[src/rtl/uart_core_p_if.sv]
// Host-side FIFO and status bundle of uart_core_p.
// The core connects through the slave modport; the host side uses master.
interface uart_core_p_if #(
  parameter int unsigned DATA_W = 8
);
  logic              tx_wr;
  logic [DATA_W-1:0] tx_data;
  logic              tx_full;
  logic              tx_empty;
  logic              tx_busy;
  logic              rx_rd;
  logic [DATA_W-1:0] rx_data;
  logic              rx_valid;
  logic              rx_full;
  logic              err_clr;
  logic              rx_frame_err;
  logic              rx_parity_err;
  logic              rx_overrun;

  modport master (
    output tx_wr, tx_data, rx_rd, err_clr,
    input  tx_full, tx_empty, tx_busy, rx_data, rx_valid, rx_full,
           rx_frame_err, rx_parity_err, rx_overrun
  );

  modport slave (
    input  tx_wr, tx_data, rx_rd, err_clr,
    output tx_full, tx_empty, tx_busy, rx_data, rx_valid, rx_full,
           rx_frame_err, rx_parity_err, rx_overrun
  );
endinterface

[src/rtl/uart_core_p.sv]
// Parametrised UART transceiver: TX/RX FIFOs, TX serializer, RX deserializer
// with start-bit glitch rejection and sticky frame/parity/overrun flags.
module uart_core_p_fifo #(
  parameter int unsigned W     = 8,
  parameter int unsigned DEPTH = 16
) (
  input  logic         clk,
  input  logic         rst,
  input  logic         i_push,
  input  logic [W-1:0] i_data,
  input  logic         i_pop,
  output logic [W-1:0] o_head,
  output logic         o_full,
  output logic         o_empty
);
  localparam int unsigned AW = $clog2(DEPTH);
  localparam logic [AW:0] ONE = 1;

  logic [W-1:0] r_mem [DEPTH];
  logic [AW:0]  r_wp, r_rp;
  logic [W-1:0] r_head;
  logic [AW:0]  w_count;
  logic [AW-1:0] w_rp_nxt;
  logic         w_full, w_empty, w_push, w_pop;

  assign w_full   = (r_wp[AW] != r_rp[AW]) && (r_wp[AW-1:0] == r_rp[AW-1:0]);
  assign w_empty  = (r_wp == r_rp);
  assign w_push   = i_push && !w_full;
  assign w_pop    = i_pop && !w_empty;
  assign w_count  = r_wp - r_rp;
  assign w_rp_nxt = r_rp[AW-1:0] + AW'(1);

  always_ff @(posedge clk) begin
    if (w_push) r_mem[r_wp[AW-1:0]] <= i_data;
  end

  // Head is registered so it holds the last popped word once the FIFO drains.
  always_ff @(posedge clk or negedge rst) begin
    if (!rst) begin
      r_wp   <= '0;
      r_rp   <= '0;
      r_head <= '0;
    end else begin
      if (w_push) r_wp <= r_wp + ONE;
      if (w_pop)  r_rp <= r_rp + ONE;
      if (w_pop && (w_count > ONE))
        r_head <= r_mem[w_rp_nxt];
      else if (w_push && (w_empty || (w_pop && (w_count == ONE))))
        r_head <= i_data;
    end
  end

  assign o_head  = r_head;
  assign o_full  = w_full;
  assign o_empty = w_empty;
endmodule

module uart_core_p #(
  parameter int unsigned DATA_W       = 8,
  parameter int unsigned CLKS_PER_BIT = 16,
  parameter int unsigned PARITY       = 0,
  parameter int unsigned STOP_BITS    = 1,
  parameter int unsigned FIFO_DEPTH   = 16
) (
  input  logic        clk,
  input  logic        rst,
  input  logic        rcv_bit,
  output logic        xmt_bit,
  uart_core_p_if.slave bus
);
  localparam int unsigned CW  = $clog2(STOP_BITS * CLKS_PER_BIT);
  localparam int unsigned RCW = $clog2(CLKS_PER_BIT);
  localparam int unsigned BW  = $clog2(DATA_W);

  typedef enum logic [2:0] {TX_IDLE, TX_START, TX_DATA, TX_PARITY, TX_STOP} tx_state_t;
  typedef enum logic [2:0] {RX_IDLE, RX_START, RX_DATA, RX_PARITY, RX_STOP, RX_WAIT_HIGH} rx_state_t;

  logic [DATA_W-1:0] w_tx_head, w_rx_head;
  logic              w_tx_empty, w_tx_full, w_rx_empty, w_rx_full;
  logic              w_tx_pop, w_rx_push;

  uart_core_p_fifo #(.W(DATA_W), .DEPTH(FIFO_DEPTH)) u_tx_fifo (
    .clk(clk), .rst(rst), .i_push(bus.tx_wr), .i_data(bus.tx_data), .i_pop(w_tx_pop),
    .o_head(w_tx_head), .o_full(w_tx_full), .o_empty(w_tx_empty)
  );

  // ---------------- transmitter ----------------
  tx_state_t         r_tx_state, w_tx_state_n;
  logic [CW-1:0]     r_tx_cnt, w_tx_cnt_n;
  logic [BW-1:0]     r_tx_bit, w_tx_bit_n;
  logic [DATA_W-1:0] r_tx_sh, w_tx_sh_n;
  logic              r_tx_par, w_tx_par_n;
  logic              r_xmt, w_xmt_n;

  always_ff @(posedge clk or negedge rst) begin
    if (!rst) begin
      r_tx_state <= TX_IDLE;
      r_tx_cnt   <= '0;
      r_tx_bit   <= '0;
      r_tx_sh    <= '0;
      r_tx_par   <= 1'b0;
      r_xmt      <= 1'b1;
    end else begin
      r_tx_state <= w_tx_state_n;
      r_tx_cnt   <= w_tx_cnt_n;
      r_tx_bit   <= w_tx_bit_n;
      r_tx_sh    <= w_tx_sh_n;
      r_tx_par   <= w_tx_par_n;
      r_xmt      <= w_xmt_n;
    end
  end

  always_comb begin
    w_tx_state_n = r_tx_state;
    w_tx_cnt_n   = r_tx_cnt + CW'(1);
    w_tx_bit_n   = r_tx_bit;
    w_tx_sh_n    = r_tx_sh;
    w_tx_par_n   = r_tx_par;
    w_tx_pop     = 1'b0;
    w_xmt_n      = 1'b1;
    case (r_tx_state)
      TX_IDLE: begin
        w_tx_cnt_n = '0;
        if (!w_tx_empty) begin
          w_tx_pop     = 1'b1;
          w_tx_sh_n    = w_tx_head;
          w_tx_par_n   = (PARITY == 1) ? ~^w_tx_head : ^w_tx_head;
          w_tx_state_n = TX_START;
        end
      end
      TX_START: begin
        w_xmt_n = 1'b0;
        if (r_tx_cnt == CW'(CLKS_PER_BIT - 1)) begin
          w_tx_cnt_n   = '0;
          w_tx_bit_n   = '0;
          w_tx_state_n = TX_DATA;
        end
      end
      TX_DATA: begin
        w_xmt_n = r_tx_sh[0];
        if (r_tx_cnt == CW'(CLKS_PER_BIT - 1)) begin
          w_tx_cnt_n = '0;
          w_tx_sh_n  = r_tx_sh >> 1;
          if (r_tx_bit == BW'(DATA_W - 1))
            w_tx_state_n = (PARITY != 0) ? TX_PARITY : TX_STOP;
          else
            w_tx_bit_n = r_tx_bit + BW'(1);
        end
      end
      TX_PARITY: begin
        w_xmt_n = r_tx_par;
        if (r_tx_cnt == CW'(CLKS_PER_BIT - 1)) begin
          w_tx_cnt_n   = '0;
          w_tx_state_n = TX_STOP;
        end
      end
      TX_STOP: begin
        if (r_tx_cnt == CW'(STOP_BITS * CLKS_PER_BIT - 1)) begin
          w_tx_cnt_n = '0;
          if (!w_tx_empty) begin
            w_tx_pop     = 1'b1;
            w_tx_sh_n    = w_tx_head;
            w_tx_par_n   = (PARITY == 1) ? ~^w_tx_head : ^w_tx_head;
            w_tx_state_n = TX_START;
          end else begin
            w_tx_state_n = TX_IDLE;
          end
        end
      end
      default: w_tx_state_n = TX_IDLE;
    endcase
  end

  // ---------------- receiver ----------------
  logic              r_sync1, r_sync2;
  rx_state_t         r_rx_state, w_rx_state_n;
  logic [RCW-1:0]    r_rx_cnt, w_rx_cnt_n;
  logic [BW-1:0]     r_rx_bit, w_rx_bit_n;
  logic [DATA_W-1:0] r_rx_sh, w_rx_sh_n;
  logic              r_rx_par, w_rx_par_n;
  logic              r_ferr, r_perr, r_ovr;
  logic              w_set_f, w_set_p, w_set_o, w_par_bad, w_rx;

  assign w_rx = r_sync2;
  assign w_par_bad = (PARITY == 1) ? (r_rx_par != ~^r_rx_sh) :
                     (PARITY == 2) ? (r_rx_par != ^r_rx_sh)  : 1'b0;

  always_ff @(posedge clk or negedge rst) begin
    if (!rst) begin
      r_sync1    <= 1'b1;
      r_sync2    <= 1'b1;
      r_rx_state <= RX_IDLE;
      r_rx_cnt   <= '0;
      r_rx_bit   <= '0;
      r_rx_sh    <= '0;
      r_rx_par   <= 1'b0;
      r_ferr     <= 1'b0;
      r_perr     <= 1'b0;
      r_ovr      <= 1'b0;
    end else begin
      r_sync1    <= rcv_bit;
      r_sync2    <= r_sync1;
      r_rx_state <= w_rx_state_n;
      r_rx_cnt   <= w_rx_cnt_n;
      r_rx_bit   <= w_rx_bit_n;
      r_rx_sh    <= w_rx_sh_n;
      r_rx_par   <= w_rx_par_n;
      r_ferr     <= w_set_f | (r_ferr & ~bus.err_clr);
      r_perr     <= w_set_p | (r_perr & ~bus.err_clr);
      r_ovr      <= w_set_o | (r_ovr & ~bus.err_clr);
    end
  end

  always_comb begin
    w_rx_state_n = r_rx_state;
    w_rx_cnt_n   = r_rx_cnt + RCW'(1);
    w_rx_bit_n   = r_rx_bit;
    w_rx_sh_n    = r_rx_sh;
    w_rx_par_n   = r_rx_par;
    w_rx_push    = 1'b0;
    w_set_f      = 1'b0;
    w_set_p      = 1'b0;
    w_set_o      = 1'b0;
    case (r_rx_state)
      RX_IDLE: begin
        w_rx_cnt_n = '0;
        if (!w_rx) w_rx_state_n = RX_START;
      end
      RX_START: begin
        if (r_rx_cnt == RCW'(CLKS_PER_BIT / 2 - 1)) begin
          w_rx_cnt_n   = '0;
          w_rx_bit_n   = '0;
          w_rx_state_n = w_rx ? RX_IDLE : RX_DATA;
        end
      end
      RX_DATA: begin
        if (r_rx_cnt == RCW'(CLKS_PER_BIT - 1)) begin
          w_rx_cnt_n = '0;
          w_rx_sh_n  = {w_rx, r_rx_sh[DATA_W-1:1]};
          if (r_rx_bit == BW'(DATA_W - 1))
            w_rx_state_n = (PARITY != 0) ? RX_PARITY : RX_STOP;
          else
            w_rx_bit_n = r_rx_bit + BW'(1);
        end
      end
      RX_PARITY: begin
        if (r_rx_cnt == RCW'(CLKS_PER_BIT - 1)) begin
          w_rx_cnt_n   = '0;
          w_rx_par_n   = w_rx;
          w_rx_state_n = RX_STOP;
        end
      end
      RX_STOP: begin
        // A parity error discards the word but the stop bit is still judged.
        if (r_rx_cnt == RCW'(CLKS_PER_BIT - 1)) begin
          w_rx_cnt_n = '0;
          w_set_p    = w_par_bad;
          if (w_rx) begin
            if (!w_par_bad) begin
              if (w_rx_full) w_set_o   = 1'b1;
              else           w_rx_push = 1'b1;
            end
            w_rx_state_n = RX_IDLE;
          end else begin
            w_set_f      = 1'b1;
            w_rx_state_n = RX_WAIT_HIGH;
          end
        end
      end
      RX_WAIT_HIGH: begin
        w_rx_cnt_n = '0;
        if (w_rx) w_rx_state_n = RX_IDLE;
      end
      default: w_rx_state_n = RX_IDLE;
    endcase
  end

  uart_core_p_fifo #(.W(DATA_W), .DEPTH(FIFO_DEPTH)) u_rx_fifo (
    .clk(clk), .rst(rst), .i_push(w_rx_push), .i_data(r_rx_sh), .i_pop(bus.rx_rd),
    .o_head(w_rx_head), .o_full(w_rx_full), .o_empty(w_rx_empty)
  );

  assign xmt_bit           = r_xmt;
  assign bus.tx_full       = w_tx_full;
  assign bus.tx_empty      = w_tx_empty;
  assign bus.tx_busy       = (r_tx_state != TX_IDLE);
  assign bus.rx_data       = w_rx_head;
  assign bus.rx_valid      = !w_rx_empty;
  assign bus.rx_full       = w_rx_full;
  assign bus.rx_frame_err  = r_ferr;
  assign bus.rx_parity_err = r_perr;
  assign bus.rx_overrun    = r_ovr;
endmodule

[src/flat_wrapper.sv]
// flat-port wrapper written by rule: the top's interface ports become plain ports
module uart_core_p_flat 
#(
  parameter int unsigned DATA_W       = 8,
  parameter int unsigned CLKS_PER_BIT = 16,
  parameter int unsigned PARITY       = 0,
  parameter int unsigned STOP_BITS    = 1,
  parameter int unsigned FIFO_DEPTH   = 16
)
  (clk, rst, rcv_bit, xmt_bit, bus_tx_wr, bus_tx_data, bus_rx_rd, bus_err_clr, bus_tx_full, bus_tx_empty, bus_tx_busy, bus_rx_data, bus_rx_valid, bus_rx_full, bus_rx_frame_err, bus_rx_parity_err, bus_rx_overrun);
  uart_core_p_if #(.DATA_W(DATA_W)) bus_i ();
  input  logic clk;
  input  logic rst;
  input  logic rcv_bit;
  output logic xmt_bit;
  input wire logic [$bits(bus_i.tx_wr)-1:0] bus_tx_wr;
  input wire logic [$bits(bus_i.tx_data)-1:0] bus_tx_data;
  input wire logic [$bits(bus_i.rx_rd)-1:0] bus_rx_rd;
  input wire logic [$bits(bus_i.err_clr)-1:0] bus_err_clr;
  output wire logic [$bits(bus_i.tx_full)-1:0] bus_tx_full;
  output wire logic [$bits(bus_i.tx_empty)-1:0] bus_tx_empty;
  output wire logic [$bits(bus_i.tx_busy)-1:0] bus_tx_busy;
  output wire logic [$bits(bus_i.rx_data)-1:0] bus_rx_data;
  output wire logic [$bits(bus_i.rx_valid)-1:0] bus_rx_valid;
  output wire logic [$bits(bus_i.rx_full)-1:0] bus_rx_full;
  output wire logic [$bits(bus_i.rx_frame_err)-1:0] bus_rx_frame_err;
  output wire logic [$bits(bus_i.rx_parity_err)-1:0] bus_rx_parity_err;
  output wire logic [$bits(bus_i.rx_overrun)-1:0] bus_rx_overrun;
  assign bus_i.tx_wr = bus_tx_wr;
  assign bus_i.tx_data = bus_tx_data;
  assign bus_i.rx_rd = bus_rx_rd;
  assign bus_i.err_clr = bus_err_clr;
  assign bus_tx_full = bus_i.tx_full;
  assign bus_tx_empty = bus_i.tx_empty;
  assign bus_tx_busy = bus_i.tx_busy;
  assign bus_rx_data = bus_i.rx_data;
  assign bus_rx_valid = bus_i.rx_valid;
  assign bus_rx_full = bus_i.rx_full;
  assign bus_rx_frame_err = bus_i.rx_frame_err;
  assign bus_rx_parity_err = bus_i.rx_parity_err;
  assign bus_rx_overrun = bus_i.rx_overrun;
  uart_core_p #(.DATA_W(DATA_W), .CLKS_PER_BIT(CLKS_PER_BIT), .PARITY(PARITY), .STOP_BITS(STOP_BITS), .FIFO_DEPTH(FIFO_DEPTH)) u_core (.clk(clk), .rst(rst), .rcv_bit(rcv_bit), .xmt_bit(xmt_bit), .bus(bus_i));
endmodule
[config.mk]
export PLATFORM = asap7
export DESIGN_NAME = uart_core_p_flat
export DESIGN_NICKNAME = d
export VERILOG_FILES = /design/src/rtl/uart_core_p_if.sv /design/src/rtl/uart_core_p.sv /design/src/flat_wrapper.sv
export SDC_FILE = /design/constraint.sdc
export NUM_CORES = 1
export LEC_CHECK = 0
export BUFFER_PORTS_ARGS = -buffer_cell BUFx2_ASAP7_75t_R
export CORE_ASPECT_RATIO = 0.6
export CORE_UTILIZATION = 47
export CORNER = TC
export CTS_BUF_LIST = BUFx8_ASAP7_75t_R BUFx16f_ASAP7_75t_R
export CTS_CLUSTER_DIAMETER = 15
export DETAILED_ROUTE_END_ITERATION = 10
export GPL_TIMING_DRIVEN = 0
export SYNTH_ARGS = -nofsm -noshare
export SYNTH_HDL_FRONTEND = slang
export SYNTH_SLANG_ARGS = --single-unit
[constraint.sdc]
# times in ps, capacitances in fF
create_clock -name clk -period 500 [get_ports clk]
set_input_delay 25 -clock clk [delete_from_list [all_inputs] [get_ports clk]]
set_output_delay 25 -clock clk [all_outputs]
set_load 0.5 [all_outputs]
==> results of run 1 <==
==> per-layer routing <==
layer  vias up  part of all wire [%]  GRT usage (%)
M1        6035                     -              -
M2        9495                    48          34.46
M3        1118                    36          16.84
M4          74                    15          4.948
M5           8                   1.2          1.057
M6           0                  0.39         0.4106
M7           -                     0              0
==> final cells by class <==
type                       instances  area [um^2]  share of cell area (%)
buffer                           132        11.20                   4.386
tie                               79        3.455                   1.354
clock inverter                     9       0.8602                  0.3370
multi-input combinational       1125        114.9                   45.02
clock buffer                      23        6.357                   2.490
inverter                          95        4.155                   1.628
timing repair buffer              65        5.118                   2.005
tap                              158        4.607                   1.805
sequential                       335        104.6                   40.97
==> report_power, final <==
| part | total (mW) | internal (mW) | switching [mW] |
|---|---|---|---|
| clock network | 0.553 | 0.274 | 0.279 |
| logic | 1.15 | 0.620 | 0.532 |
| registers | 1.20 | 1.07 | 0.130 |
==> logic make-up after synthesis <==
kind of cell	count (synthesis)	share of synthesized area, %
flip-flops	335	44.52
buffers and inverters	227	6.535
adder cells (fa/ha/maj)	4	0.2855
other	1	0.01862
AND/OR/NAND/NOR	494	18.74
XOR/XNOR	41	2.799
AO/OA/AOI/OAI	586	27.10
==> sequential cells by signal, summed over array words and instances, names as in the netlist, 3 cells and up <==
name,flops
u_core.r_rx_state,3
u_core.r_rx_cnt,4
u_core.r_rx_sh,8
u_core.r_rx_bit,3
u_core.u_rx_fifo.o_head,8
u_core.u_rx_fifo.r_mem,128
u_core.u_rx_fifo.r_wp,5
u_core.u_tx_fifo.o_head,8
u_core.r_tx_bit,3
u_core.r_tx_state,3
u_core.u_tx_fifo.r_wp,5
u_core.u_tx_fifo.r_rp,5
u_core.r_tx_sh,8
u_core.u_rx_fifo.r_rp,5
u_core.r_tx_cnt,4
u_core.u_tx_fifo.r_mem,128
==> worst max-delay path, delay by kind of cell (launching register included) <==
kind	cells	cell delay (ps)
adder cells (fa/ha/maj)	2	71
flip-flops	1	81
AO/OA/AOI/OAI	1	41
buffers and inverters	3	129
AND/OR/NAND/NOR	5	143
==> worst min path at each step <==
stage	start	endpoint	cells after the start
floorplan	rst	u_core.r_sync1	0
global placement	rcv_bit	u_core.r_sync1	1
detailed placement	rcv_bit	u_core.r_sync1	1
CTS	rcv_bit	u_core.r_sync1	5
global route	bus_tx_data[7]	u_core.u_tx_fifo.r_mem[4][7]	4
finish	bus_tx_data[7]	u_core.u_tx_fifo.o_head[7]	4
==> timing repair <==
action,in CTS,in global routing
hold buffers,33,1
endpoints found under the hold margin,100,1
gates resized for setup,0,0
==> Yosys cell counts (all sizes together) (2+ instances only) <==
cell type	count
OA222	19
AO22	23
XOR2	14
OA22	16
NOR2	28
AOI221	2
DFFHQN	256
AO21	96
AND5	3
MAJ	2
OA211	49
NAND2	316
OR4	7
AND2	40
OR3	55
XNOR2	27
OR2	11
NOR3	3
AND3	23
AOI211	4
INV	95
OA21	311
AOI21	4
FA	2
OAI21	22
BUF	132
OR5	7
DFFASRHQN	79
AO221	7
AO32	29
OAI22	3
==> stage by stage <==
step	util, %	setup WS (ps)
5_1_grt	52.05	16.72
6_report	52.05	25.58
2_1_floorplan	-	92.79
3_3_place_gp	49.98	40.23
3_5_place_dp	50.07	40.27
4_1_cts	52.03	35.77
==> results_dict.tcl, run 1 <==
set metrics [dict create \
    syn_area_um2 234.9 \
    ys_types 39 \
    synthArstFlopShare_pct 23.58 \
    grt_overflow 0 \
    ys_warn_count 1 \
    vias 16730 \
    nFillCells 2517 \
    skew_ps 10.19 \
    root_buffer "BUFx8" \
    hp-class "in -> reg" \
    fin_nets 1867 \
    fin_crit_sh_pct 94.88 \
    tritoncts "built" \
    yosys.area.top_type "DFFHQNx1" \
    dpl.cell_count 1955 \
    synth_area_leaders "DFFHQNx1, OA21x2, DFFASRHQNx1" \
    clock_latency_ps 91 \
    num_rows 63 \
    ir_drop_uv 5133 \
    synthFlopType "DFFHQNx1" \
    dieArea_um2 596.2 \
    critPathKind "reg -> reg" \
    cpMostUsedCell "BUFx2" \
    final_cell_area_um2 255.3 \
    maxSlewViolCount 0 \
    hold_ws_ps 4.926 \
    required_ps 583 \
    r2r_cells 11 \
    wl_m4_um 856 \
    drc 0 \
    h-tree-depth 1 \
    cts.path.max_buffers 3 \
    fmax_mhz 2108 \
    grt_use_total_pct 11.60 \
    r2r_slack_ps 26 \
    cp-end-kind "flip-flop" \
    drive_above_1_share_pct 38.59 \
    start_util_pct 47.90 \
    syn_avg_cell_area_um2 0.1392 \
    crit_chain "INVx1 -> BUFx2 -> NAND2x1 -> FAx1 -> MAJx2 -> OR3x1 -> AND5x1 -> AND3x1 -> BUFx2 -> NOR2x1 -> AO221x1" \
    place.gp.congestion 0.6212 \
    endpoint "u_core.u_tx_fifo.o_head[5]" \
    r2r-end "u_core.u_tx_fifo.o_head[5]" \
    finalHoldViolations 0 \
    coreArea_um2 490.5 \
    cts_setup_buffers 0 \
    max_cap_violations 0 \
    leakage_nw 234.3 \
    numCtsBuffers 18 \
    final_cells 2021 \
    first_iter_violations 469 \
    rsz0062_at_grt "false" \
    path_clk_slew_ps 18 \
    reg2reg_from "u_core.u_tx_fifo.r_rp[0]" \
    routedWlPerCell_um 2.900 \
    synth_cells 1688 \
    status "completed" \
    synth_top_area_share_pct 31.78 \
    slowest_delay_ps 81 \
    pin_count 31 \
    routed_wirelength_mm 5.861 \
    maxSlewHeadroom_pct 47.82 \
    placed_area_um2 245.6 \
    port_buffers 30 \
    cp_max_fo 10 \
    ant_nets 0 \
    layout_common_cells "NAND2x1, OA21x2, DFFHQNx1, BUFx2, INVx1" \
    post-route-min-period_ps 474.4 \
    total_power_mw 2.905 \
    dr.pass1.iters 4 \
    cts.sink_count 335 \
    grt_start_max_net_pins 42 \
    crit_arrival_ps 557 \
    fin_setup_tns_ps 0 \
    die_h_um 19.32 \
    worstMarginPinSlew_ps 167.0 \
    power_density_mw_per_mm2 11380 \
    wl_m3_mm 2.100 \
    worst_setup_path_startpoint "u_core.u_tx_fifo.r_rp[0]" \
    mostFrequentLayoutCell "NAND2x1" \
    area_growth_pct 8.664 \
    start_kind "flip-flop" \
    hpwlAfterDp_mm 4.247 \
    grt_pass1_wl_mm 8.479 \
    grt_pass1_vias 13880 \
    die_w_um 30.86 \
    antenna_cells 0 \
    ys_seq_area_share_pct 44.52 \
    vias_per_cell 8.278 \
    finalSetupViolCount 0 \
    ys_ff_latch 335 \
    wirelength_m2_mm 2.809 \
    cp_slowest_cell "DFFASRHQNx1" \
]
(Power assumes the default switching activity.)
==> run 2: changes to the inputs <==
--- a/config.mk
+++ b/config.mk
@@ -13,6 +13,7 @@
 export CTS_CLUSTER_DIAMETER = 15
 export DETAILED_ROUTE_END_ITERATION = 10
 export GPL_TIMING_DRIVEN = 0
+export PLACE_DENSITY = 0.65
 export SYNTH_ARGS = -nofsm -noshare
 export SYNTH_HDL_FRONTEND = slang
 export SYNTH_SLANG_ARGS = --single-unit
==> constraint.sdc (replaced) <==
# times in ps, capacitances in fF
create_clock -name clk -period 540 [get_ports clk]
set_input_delay 27 -clock clk [delete_from_list [all_inputs] [get_ports clk]]
set_output_delay 27 -clock clk [all_outputs]
set_load 0.5 [all_outputs]
==> run 2 against run 1 <==
  * Combinational power down 7%
  * Global-route usage down 0.39 points
  * Die area unchanged
  * Via count down 0.96%
==> results_dict.tcl, run 2 (synthesized netlist as in run 1, its figures left out) <==
set metrics [dict create \
    cts.sink_count 335 \
    place.gp.congestion 0.6234 \
    nFillCells 2523 \
    die_h_um 19.32 \
    h-tree-depth 1 \
    path_clk_slew_ps 19 \
    grt_start_max_net_pins 45 \
    root_buffer "BUFx8" \
    drc 0 \
    start_kind "flip-flop" \
    dr.pass1.iters 4 \
    finalWorstSetupSlack_ps 61.26 \
    crit_chain "INVx1 -> BUFx2 -> NAND2x1 -> FAx1 -> INVx1 -> MAJx2 -> AND3x1 -> OR5x1 -> OA21x2 -> NOR2x1 -> AO21x1" \
    area.sequential_um2 104.6 \
    cpMostUsedCell "INVx1" \
    drive_above_1_share_pct 38.40 \
    leakage_nw 234.1 \
    grt_pass1_wl_mm 8.286 \
    fin_nets 1866 \
    worstMarginPinSlew_ps 176.6 \
    fin_crit_sh_pct 88.66 \
    start_util_pct 47.90 \
    fin_setup_tns_ps 0 \
    critPathKind "reg -> reg" \
    layout_common_cells "NAND2x1, OA21x2, DFFHQNx1, BUFx2, INVx1" \
    antenna_cells 0 \
    multi_input_area_um2 114.9 \
    cp-end-kind "flip-flop" \
    routedWlPerCell_um 2.811 \
    num_rows 63 \
    clock_latency_ps 91 \
    post-route-min-period_ps 478.7 \
    finalHoldViolations 0 \
    cp_max_fo 10 \
    coreArea_um2 490.5 \
    fmax_mhz 2089 \
    cts_setup_buffers 0 \
    port_buffers 30 \
    vias 16570 \
    area_growth_pct 8.490 \
    ant_nets 0 \
    cpLargestDelayFamily "simple AND/OR/NAND/NOR gates" \
    grt_overflow 0 \
    first_iter_violations 428 \
    hpwlAfterDp_mm 4.120 \
    hp-class "in -> reg" \
    maxSlewViolCount 0 \
    grt_pass1_vias 14080 \
    maxSlewHeadroom_pct 44.82 \
    tritoncts "built" \
    die_w_um 30.86 \
    routed_wirelength_mm 5.678 \
    pre_cts_ws_ps 75.35 \
    dieArea_um2 596.2 \
    mostFrequentLayoutCell "NAND2x1" \
    required_ps 604 \
    ir_drop_uv 5723 \
    numCtsBuffers 18 \
    power_density_mw_per_mm2 10530 \
    grt_use_total_pct 11.21 \
    rsz0062_at_grt "false" \
    crit_arrival_ps 543 \
    cts.path.max_buffers 3 \
    slowest_delay_ps 81 \
    pin_count 31 \
    cp_slowest_cell "DFFASRHQNx1" \
    finalSetupViolCount 0 \
    path_buf_inv 3 \
    skew_ps 11.80 \
    r2r_slack_ps 61 \
    max_cap_violations 0 \
    status "completed" \
    vias_per_cell 8.202 \
]
## run 2: layout make-up
cell class	count	area share (%)
Buffer	132	4.393
Clock buffer	21	2.414
Clock inverter	11	0.2860
Inverter	95	1.630
Multi-Input combinational cell	1125	45.09
Sequential cell	335	41.04
Tap cell	158	1.808
Tie cell	79	1.356
Timing Repair Buffer	64	1.979
## run 2: final timing paths
kind | startpoint | endpoint | depth (start not counted)
setup / recovery | u_core.u_rx_fifo.r_rp[0] | u_core.u_rx_fifo.o_head[7] | 11
min in group asynchronous | rst | u_core.bus.rx_parity_err | 6
hold / removal | bus_tx_data[4] | u_core.u_tx_fifo.r_mem[7][4] | 5
setup reg to reg | u_core.u_rx_fifo.r_rp[0] | u_core.u_rx_fifo.o_head[7] | 11
max in group asynchronous | rst | u_core.u_rx_fifo.o_head[7] | 5
hold reg to reg | u_core.r_tx_sh[7] | u_core.r_tx_sh[7] | 1
## run 2: where the power goes
part	total (mW)	switching [mW]	internal (mW)
combinational	1.07	0.492	0.574
sequential	1.11	0.121	0.991
clock	0.506	0.258	0.248
## run 2: metrics by stage
stage               area [um^2]  cells  hold WS, ps  util (%)  total power [mW]
floorplan                 238.3   1766       0.3324         -             2.022
CTS                       254.8   2019       0.5658     51.95             2.680
global route              254.9   2020        1.768     51.96             2.759
detailed placement        245.6   1955        32.85     50.07             2.186
finish                    254.9   2020        4.320     51.96             2.684
global placement          245.1   1954        32.67     49.98             2.179
## run 2: what timing repair did
action,CTS,global route
endpoints found under the hold margin,96,1
resized for setup,0,0
hold buffers,32,1
## run 2: worst reg2reg max path, delay by kind of cell (launching register included)
kind | cells | stage delay [ps]
fa+ha+maj | 2 | 65
compound gates | 2 | 71
flops | 1 | 81
buf+inv | 3 | 109
simple gates | 4 | 128
## run 2: layer usage
metal  global-route usage [%]  up-vias  share of wire [%]  wire (um)
M3                      17.54     1153                 38       2154
M7                          0        -                  0          0
M1                          -     6033                  -          -
M4                      4.775       87                 15        876
M2                      32.04     9294                 45       2562
M6                          0        0              0.070          4
M5                      1.016        2                1.4         81
